<file path="config.mk">
export PLATFORM = asap7
export DESIGN_NAME = operand_fetch_stage
export DESIGN_NICKNAME = d
export VERILOG_FILES = /design/src/rtl/regfile_pkg.sv /design/src/rtl/operand_bypass.sv /design/src/rtl/operand_fetch_stage.sv
export SDC_FILE = /design/constraint.sdc
export NUM_CORES = 1
export LEC_CHECK = 0
export BUFFER_PORTS_ARGS = -buffer_cell BUFx2_ASAP7_75t_R
export CAP_MARGIN = 20
export CORE_ASPECT_RATIO = 1.75
export CORE_MARGIN = 1
export CORE_UTILIZATION = 56
export CORNER = TC
export CTS_CLUSTER_DIAMETER = 40
export DETAILED_ROUTE_END_ITERATION = 6
export PLACE_DENSITY = 0.81
export SLEW_MARGIN = 15
export SYNTH_ARGS = -nofsm -noshare
export SYNTH_HDL_FRONTEND = slang
export SYNTH_HIERARCHICAL = 1
export SYNTH_MINIMUM_KEEP_SIZE = 0
export SYNTH_SLANG_ARGS = --single-unit
</file>
<file path="constraint.sdc">
# times in ps, capacitances in fF
create_clock -name clk -period 405 [get_ports clk]
set_clock_uncertainty 20 [all_clocks]
set_input_delay 60.75 -clock clk [delete_from_list [all_inputs] [get_ports clk]]
set_output_delay 60.75 -clock clk [all_outputs]
set_load 0.5 [all_outputs]
</file>
<file path="src/rtl/regfile_pkg.sv">
// Shared register-file definitions: geometry, write-back bundle and operand fetch states.
package regfile_pkg;

  localparam int unsigned M  = 32;
  localparam int unsigned N  = 32;
  localparam int unsigned AW = $clog2(M);

  typedef struct packed {
    logic          we;
    logic [AW-1:0] rw;
    logic [N-1:0]  data;
  } wb_t;

  typedef enum logic [1:0] {
    StIdle,
    StRead,
    StHold
  } ofs_state_e;

endpackage

</file>
<file path="src/rtl/operand_bypass.sv">
// Selects the write-port data over a base operand when the write targets the operand's
// register; address 0 can be hard-wired to zero.
module operand_bypass #(
  parameter int unsigned AW      = 5,
  parameter int unsigned N       = 32,
  parameter bit          R0_ZERO = 1'b0
) (
  input  logic [AW-1:0] rs,
  input  logic [N-1:0]  base,
  input  logic          we,
  input  logic [AW-1:0] rw,
  input  logic [N-1:0]  data,
  output logic [N-1:0]  q
);

  always_comb begin
    q = base;
    if (we && (rw == rs)) begin
      q = data;
    end
    // Zero register wins over both the file contents and any write aimed at it.
    if (R0_ZERO && (rs == '0)) begin
      q = '0;
    end
  end

endmodule

</file>
<file path="src/rtl/operand_fetch_stage.sv">
// Operand fetch: issues register-file reads, repairs read-before-write staleness by snooping
// the shared write port, and hands operands to execute over a valid/ready handshake.
module operand_fetch_stage #(
  parameter int unsigned M       = 32,
  parameter int unsigned N       = 32,
  parameter int unsigned TAG_W   = 8,
  parameter bit          R0_ZERO = 1'b0,
  localparam int unsigned AW     = $clog2(M)
) (
  input  logic             clk,
  input  logic             rst_n,
  input  logic             in_valid,
  output logic             in_ready,
  input  logic [AW-1:0]    in_rs1,
  input  logic [AW-1:0]    in_rs2,
  input  logic [TAG_W-1:0] in_tag,
  output logic [AW-1:0]    rf_r1,
  output logic [AW-1:0]    rf_r2,
  input  logic [N-1:0]     rf_q1,
  input  logic [N-1:0]     rf_q2,
  input  logic             wb_we,
  input  logic [AW-1:0]    wb_rw,
  input  logic [N-1:0]     wb_data,
  output logic             out_valid,
  input  logic             out_ready,
  output logic [N-1:0]     out_op1,
  output logic [N-1:0]     out_op2,
  output logic [TAG_W-1:0] out_tag
);

  import regfile_pkg::*;

  ofs_state_e state_q, state_d;

  logic [AW-1:0]    rs1_q, rs2_q;
  logic [TAG_W-1:0] tag_q;
  logic [N-1:0]     hold_op1_q, hold_op1_d;
  logic [N-1:0]     hold_op2_q, hold_op2_d;
  logic             lw_we_q;
  logic [AW-1:0]    lw_rw_q;
  logic [N-1:0]     lw_data_q;

  logic         issue;
  logic         stall;
  logic [N-1:0] read_op1, read_op2;
  logic [N-1:0] snoop_op1, snoop_op2;

  // The file samples the request addresses directly; data returns next cycle.
  assign rf_r1 = in_rs1;
  assign rf_r2 = in_rs2;

  assign in_ready  = (state_q == StIdle) || out_ready;
  assign out_valid = (state_q != StIdle);
  assign out_tag   = tag_q;
  assign issue     = in_valid && in_ready;
  assign stall     = out_valid && !out_ready;

  // READ path: the file misses the write at the issue edge, which lw_* still carries.
  operand_bypass #(
    .AW      (AW),
    .N       (N),
    .R0_ZERO (R0_ZERO)
  ) u_read_op1 (
    .rs   (rs1_q),
    .base (rf_q1),
    .we   (lw_we_q),
    .rw   (lw_rw_q),
    .data (lw_data_q),
    .q    (read_op1)
  );

  operand_bypass #(
    .AW      (AW),
    .N       (N),
    .R0_ZERO (R0_ZERO)
  ) u_read_op2 (
    .rs   (rs2_q),
    .base (rf_q2),
    .we   (lw_we_q),
    .rw   (lw_rw_q),
    .data (lw_data_q),
    .q    (read_op2)
  );

  // Snoop path: while stalled, writes landing at an edge refresh the held operands.
  operand_bypass #(
    .AW      (AW),
    .N       (N),
    .R0_ZERO (R0_ZERO)
  ) u_snoop_op1 (
    .rs   (rs1_q),
    .base (out_op1),
    .we   (wb_we),
    .rw   (wb_rw),
    .data (wb_data),
    .q    (snoop_op1)
  );

  operand_bypass #(
    .AW      (AW),
    .N       (N),
    .R0_ZERO (R0_ZERO)
  ) u_snoop_op2 (
    .rs   (rs2_q),
    .base (out_op2),
    .we   (wb_we),
    .rw   (wb_rw),
    .data (wb_data),
    .q    (snoop_op2)
  );

  always_comb begin
    state_d = state_q;
    unique case (state_q)
      StIdle: begin
        if (issue) begin
          state_d = StRead;
        end
      end
      StRead, StHold: begin
        if (out_ready) begin
          state_d = issue ? StRead : StIdle;
        end else begin
          state_d = StHold;
        end
      end
      default: state_d = StIdle;
    endcase
  end

  always_comb begin
    out_op1    = read_op1;
    out_op2    = read_op2;
    hold_op1_d = hold_op1_q;
    hold_op2_d = hold_op2_q;
    if (state_q == StHold) begin
      out_op1 = hold_op1_q;
      out_op2 = hold_op2_q;
    end
    if (stall) begin
      hold_op1_d = snoop_op1;
      hold_op2_d = snoop_op2;
    end
  end

  always_ff @(posedge clk or negedge rst_n) begin
    if (!rst_n) begin
      state_q    <= StIdle;
      rs1_q      <= '0;
      rs2_q      <= '0;
      tag_q      <= '0;
      hold_op1_q <= '0;
      hold_op2_q <= '0;
      lw_we_q    <= 1'b0;
      lw_rw_q    <= '0;
      lw_data_q  <= '0;
    end else begin
      state_q    <= state_d;
      hold_op1_q <= hold_op1_d;
      hold_op2_q <= hold_op2_d;
      lw_we_q    <= wb_we;
      lw_rw_q    <= wb_rw;
      lw_data_q  <= wb_data;
      if (issue) begin
        rs1_q <= in_rs1;
        rs2_q <= in_rs2;
        tag_q <= in_tag;
      end
    end
  end

endmodule

</file>
==> out/summary.txt, run 1 <==
status = finished, violations left
failing checks = setup timing
later-pin clock latency in the skew report = 86 ps
Final ANT Viol Nets = 0
Area growth, synth to finish = 33.8%
Vias = 11400
synthesized area per cell = 0.129 µm²
maximum clock rate = 2230 MHz
Clock transition at path regs = 15 ps
Yosys cell types = 26
GRT Total Usage = 0.156
First-pass DRT Iterations = 4
number of global-route vias before repair = 10800
Die W = 13.1 µm
WL per Instance = 2.34 µm
cts bufs inserted = 17
Hold Crit Class = in -> async
top cells by area, synth = DFFASRHQNx1 (38%), AO21x2 (16%), AND4x1 (11%)
I/O Buffers = 207
Setup WS post-layout = -43.7 ps
nets@finish = 1546
Max VDD drop = 0.00556 V
synthesized area = 121 µm²
Reg area = 46.2 µm²
routed wl M4 = 518 µm
top-level port count = 208
routed wire length = 3690 µm
row count = 71
commonest register cell after synthesis = DFFASRHQNx1
CP max FO = 8
fillers = 1036
Seq/Total Area, Yosys = 0.381
Worst-Margin Slew = 239 ps
simple-gate share of the synthesized area = 0.216
Power Dens Cells = 9050 mW/mm²
Final Cycle Share = 1.11
TritonCTS clock tree = done
Adder-Cell Fraction of Synth Area = 0.00108
Placed Cells = 1341
RD Place Congestion = 0.577
pin count of the biggest net entering global routing = 123
Rel. slew slack = 0.254
Starting Density = 0.572
ys async rst share = 1.00
detailed placement HPWL = 2230 µm
most frequent cells after synthesis = AO21x2 (188), AND4x1 (128), INVx1 (124)
DRT iter0 DRCs = 193
CP Class = reg -> out
grt ovf = 0
M2 wire length = 982 µm
Data arrival, critical path = 368 ps
DRC = 0
root buffer cell = BUFx4
post-route minimum period = 449 ps
Hold Vio Cnt, Final = 0
RSZ-0062 raised after global routing = true
DIE AREA = 282 µm²
first-pass GRT wire length = 5590 µm
post-synthesis xor/xnor area fraction = 0.0229
final hold slack = 3.15 ps
most common cell in the netlist = AO21x2
Yosys top cell by area = DFFASRHQNx1
Required @ worst endpoint = 324 ps
Synth warnings = 36
Worst setup EP type = output port
post-synth top area share = 0.381
DIE HEIGHT = 21.5 µm
H-tree Lvls = 4
# Max-Cap Violations = 0
final setup fails = 64
complex-gate fraction of the synthesized area = 0.246
DR vias/cell = 7.21
footprint of the multi-input gates = 59.2 µm²
clk buf depth = 2
Mapped Cells = 939
Startpoint Class = flip-flop
share of layout cells above drive strength 1 = 0.535
fin. max-slew vios = 0
M3 WL = 1960 µm
Num Clock Sinks = 122
n_diodes = 0
number of synthesized register bits = 122
non-filler instance count after layout = 1575
main combinational cell family by area after synthesis = compound AO/OA/AOI/OAI gates
Leakage = 128 nW
core footprint = 212 µm²
kinds of logic after synthesis:
| group | after synthesis |
|---|---|
| adders and majority gates | 1 |
| other | 1 |
| and+or+nand+nor | 269 |
| xor gates and xnor gates | 17 |
| buffers and inverters | 228 |
| AOI/OAI and AO/OA | 301 |
| DFF | 122 |
where the power goes:
group,switching (mW),leakage [nW],internal (mW)
sequential,0.0282,21.1,0.405
clock,0.145,7.67,0.254
combinational,0.310,99.2,0.327
cell usage in the layout (no fill, tap or decap), drive strengths merged, types with 13 or more instances in the layout:
cell type / n
AND2: 68
AND3: 64
AND4: 128
AO21: 272
AOI21: 23
BUF: 471
DFFASRHQN: 122
INV: 130
TIEHI: 122
XNOR2: 13
state kept, by name, indices dropped and copies added (netlist names):
signal and cells:
hold_op1_q 32, hold_op2_q 32, lw_data_q 32, lw_rw_q 5, lw_we_q 1, out_tag 8, rs1_q 5, rs2_q 5
state_q 2
routing by layer:
layer | track usage | share of wire | vias to the layer above
M3 | 0.352 | 0.53 | 1168
M1 | - | - | 4063
M6 | 0 | 0 | 0
M7 | 0 | 0 | -
M4 | 0.0503 | 0.14 | 240
M5 | 0.0634 | 0.060 | 0
M2 | 0.293 | 0.27 | 5892
cell type report:
class | instances | area share
Timing Repair Buffer | 445 | 0.225
Inverter | 126 | 0.0348
Tie cell | 122 | 0.0329
Multi-Input combinational cell | 588 | 0.364
Sequential cell | 122 | 0.285
Clock buffer | 26 | 0.0308
Tap cell | 142 | 0.0255
Clock inverter | 4 | 0.00198
critical path, stage by stage, from the launching register on:
cell         delay, ps
DFFASRHQNx1         60
INVx1               17
XOR2x2              30
AOI21x1             24
BUFx6f              26
NAND3x2             19
BUFx6f              28
AO21x2              25
AO21x1              29
BUFx3               23
path summary, 6_finish.rpt:
path	start	endpoint	slack [ps]	cells past startpoint
min in group clk	out_ready	state_q[1]	4	4
worst min-delay path	rst_n	out_tag[6]	3	4
worst max-delay path	rs1_q[2]	out_op1[1]	-44	9
max in group asynchronous	rst_n	hold_op2_q[21]	271	4
worst max register to register	rs2_q[1]	hold_op2_q[12]	15	12
worst min register to register	hold_op1_q[31]	hold_op1_q[31]	51	2
repair_timing:
item                       4_1_cts  5_1_grt
cloned                           7        0
hold endpoints to repair       133        0
hold buffers                   154        0
pin swaps                       21       14
setup endpoints to repair       64       64
gates resized for setup        101        8
setup buffers                   33       10
through the flow:
| step | total power [mW] | instance area [µm²] | setup slack (ps) | TNS (ps) | util |
|---|---|---|---|---|---|
| detailed placement | 0.973 | 139 | 35.1 | 0 | 0.655 |
| global route | 1.50 | 162 | -53.5 | -3112 | 0.765 |
| finish | 1.47 | 162 | -43.7 | -2330 | 0.765 |
| floorplan | 0.872 | 127 | 63.2 | 0 | - |
| CTS | 1.45 | 161 | -43.2 | -2426 | 0.761 |
| global placement | 0.970 | 139 | 37.1 | 0 | 0.655 |
No activity file was read; power rests on OpenSTA's default activity.
==> run 2, diff against run 1 <==
--- a/config.mk
+++ b/config.mk
@@ -14,6 +14,7 @@
 export CTS_CLUSTER_DIAMETER = 40
 export DETAILED_ROUTE_END_ITERATION = 6
 export PLACE_DENSITY = 0.81
+export RECOVER_POWER = 50
 export SLEW_MARGIN = 15
 export SYNTH_ARGS = -nofsm -noshare
 export SYNTH_HDL_FRONTEND = slang
==> out/summary.txt, run 2 (same netlist as run 1, synthesis figures left out) <==
status = finished, violations left
failing checks = capacitance limit, slew limit, setup timing
TritonCTS clock tree = done
Setup WS post-layout = -44.0 ps
commonest non-fill, non-tap cells in the layout = BUFx2 (304), AO21x2 (188), AND4x1 (128)
fin. max-slew vios = 123
Hold Vio Cnt, Final = 0
top-level port count = 208
Rel. slew slack = -0.802
final hold slack = 4.12 ps
detailed placement HPWL = 2230 µm
Required @ worst endpoint = 324 ps
M2 wire length = 981 µm
Hold EP = state_q[1]
Hold Crit Class = in -> reg
Leakage = 128 nW
Die W = 13.1 µm
# Max-Cap Violations = 1
Pwr Total = 1.47 mW
combinational share of power = 0.433
non-filler instance count after layout = 1575
Startpoint Class = flip-flop
Max VDD drop = 0.00556 V
cts bufs inserted = 17
first-pass GRT wire length = 5590 µm
setup_tns = -2371 ps
commonest non-fill, non-tap cell in the layout = BUFx2
Final ANT Viol Nets = 0
Power Dens Cells = 9060 mW/mm²
sequential share of power = 0.295
top flop regs = hold_op1_q x32, hold_op2_q x32, lw_data_q x32
routed wire length = 3690 µm
Sw Ratio = 0.329
CP max FO = 8
R2R setup slack = 14 ps
RD Place Congestion = 0.577
maximum clock rate = 2230 MHz
later-pin clock latency in the skew report = 87 ps
final setup fails = 64
RSZ-0062 raised after global routing = true
Worst-Margin Slew = 577 ps
R2R depth = 12
core footprint = 212 µm²
Placed Cells = 1341
DRC = 0
WHS Path Cells = 4
nets@finish = 1546
root buffer cell = BUFx4
grt ovf = 0
DIE AREA = 282 µm²
Vias = 11400
First-pass DRT Iterations = 5
Int Power = 0.987 mW
n_diodes = 0
M3 WL = 1970 µm
Num Clock Sinks = 122
Reg2Reg Capture Point = hold_op2_q[12]
DIE HEIGHT = 21.5 µm
CP Class = reg -> out
pin count of the biggest net entering global routing = 123
share of layout cells above drive strength 1 = 0.535
post-route minimum period = 449 ps
Worst setup EP type = output port
GRT Total Usage = 0.156
hold path startpoint = out_ready
routed wl M4 = 515 µm
Clock power frac = 0.272
row count = 71
Data arrival, critical path = 368 ps
clk buf depth = 2
Final Cycle Share = 1.11
Area growth, synth to finish = 33.6%
H-tree Lvls = 4
DRT iter0 DRCs = 188
WL per Instance = 2.34 µm
Clock transition at path regs = 14 ps
Starting Density = 0.572
Sw Pwr = 0.483 mW
reg2reg start = rs2_q[1]
number of global-route vias before repair = 10800
DR vias/cell = 7.22
I/O Buffers = 207
-- run 2: cell count changes in the layout (fill, tap and decap cells not counted) --
| cell | previous run | this run |
|---|---|---|
| BUFx2 | 302 | 304 |
| BUFx3 | 116 | 115 |
| BUFx10 | 20 | 19 |
-- run 2: power by group through the flow --
| stage | combinational, mW | sequential [mW] | clock [mW] |
|---|---|---|---|
| after CTS | 0.618 | 0.433 | 0.399 |
| after global placement | 0.532 | 0.438 | 0 |
| after floorplan | 0.437 | 0.435 | 0 |
| after global routing | 0.658 | 0.437 | 0.409 |
| final | 0.636 | 0.434 | 0.399 |
| after detailed placement | 0.535 | 0.439 | 0 |
-- run 2: area by class of cell --
cell class	count	area [µm²]
Clock buffer	26	5.00
Inverter	126	5.66
Tap cell	142	4.14
Fill cell	1040	50.0
Clock inverter	4	0.321
Tie cell	122	5.34
Multi-Input combinational cell	588	59.2
Sequential cell	122	46.2
Timing Repair Buffer	445	36.4
-- run 2: worst max-delay path by stage --
stage | start | to | slack [ps] | depth (start not counted)
final | rs1_q[2] | out_op1[1] | -44 | 9
after detailed placement | rs1_q[1] | out_op1[18] | 35 | 8
after global routing | rs2_q[1] | out_op2[25] | -53 | 8
after floorplan | rs1_q[1] | hold_op1_q[26] | 63 | 11
after CTS | rs2_q[1] | out_op2[30] | -43 | 8
after global placement | rs1_q[1] | out_op1[18] | 37 | 8
-- run 2: stage by stage --
step | instance area (µm²) | utilization | setup slack (ps)
finish | 162 | 0.765 | -44.0
global route | 162 | 0.765 | -53.5
CTS | 161 | 0.761 | -43.2
detailed placement | 139 | 0.655 | 35.1
global placement | 139 | 0.655 | 37.1
floorplan | 127 | - | 63.2
-- run 2: worst max-delay path, stage by stage (launching register included) --
cell and delay [ps]:
DFFASRHQNx1 60, INVx1 17, XOR2x2 30, AOI21x1 24, BUFx6f 26, NAND3x2 18, BUFx6f 28, AO21x2 25
AO21x1 29, BUFx3 23
-- run 2: timing repair --
| action | CTS | global route |
|---|---|---|
| endpoints found under the setup margin | 64 | 64 |
| pin swaps | 21 | 14 |
| resized for setup | 101 | 8 |
| hold buffers | 154 | 0 |
| endpoints found under the hold margin | 133 | 0 |
| setup buffers | 33 | 10 |
| cloned | 7 | 0 |
-- run 2: routing by layer --
metal	global-route usage	up-vias	share of wire
M1	-	4063	-
M2	0.293	5907	0.27
M3	0.352	1172	0.53
M4	0.0503	231	0.14
M5	0.0634	0	0.061
M6	0	0	0
M7	0	-	0
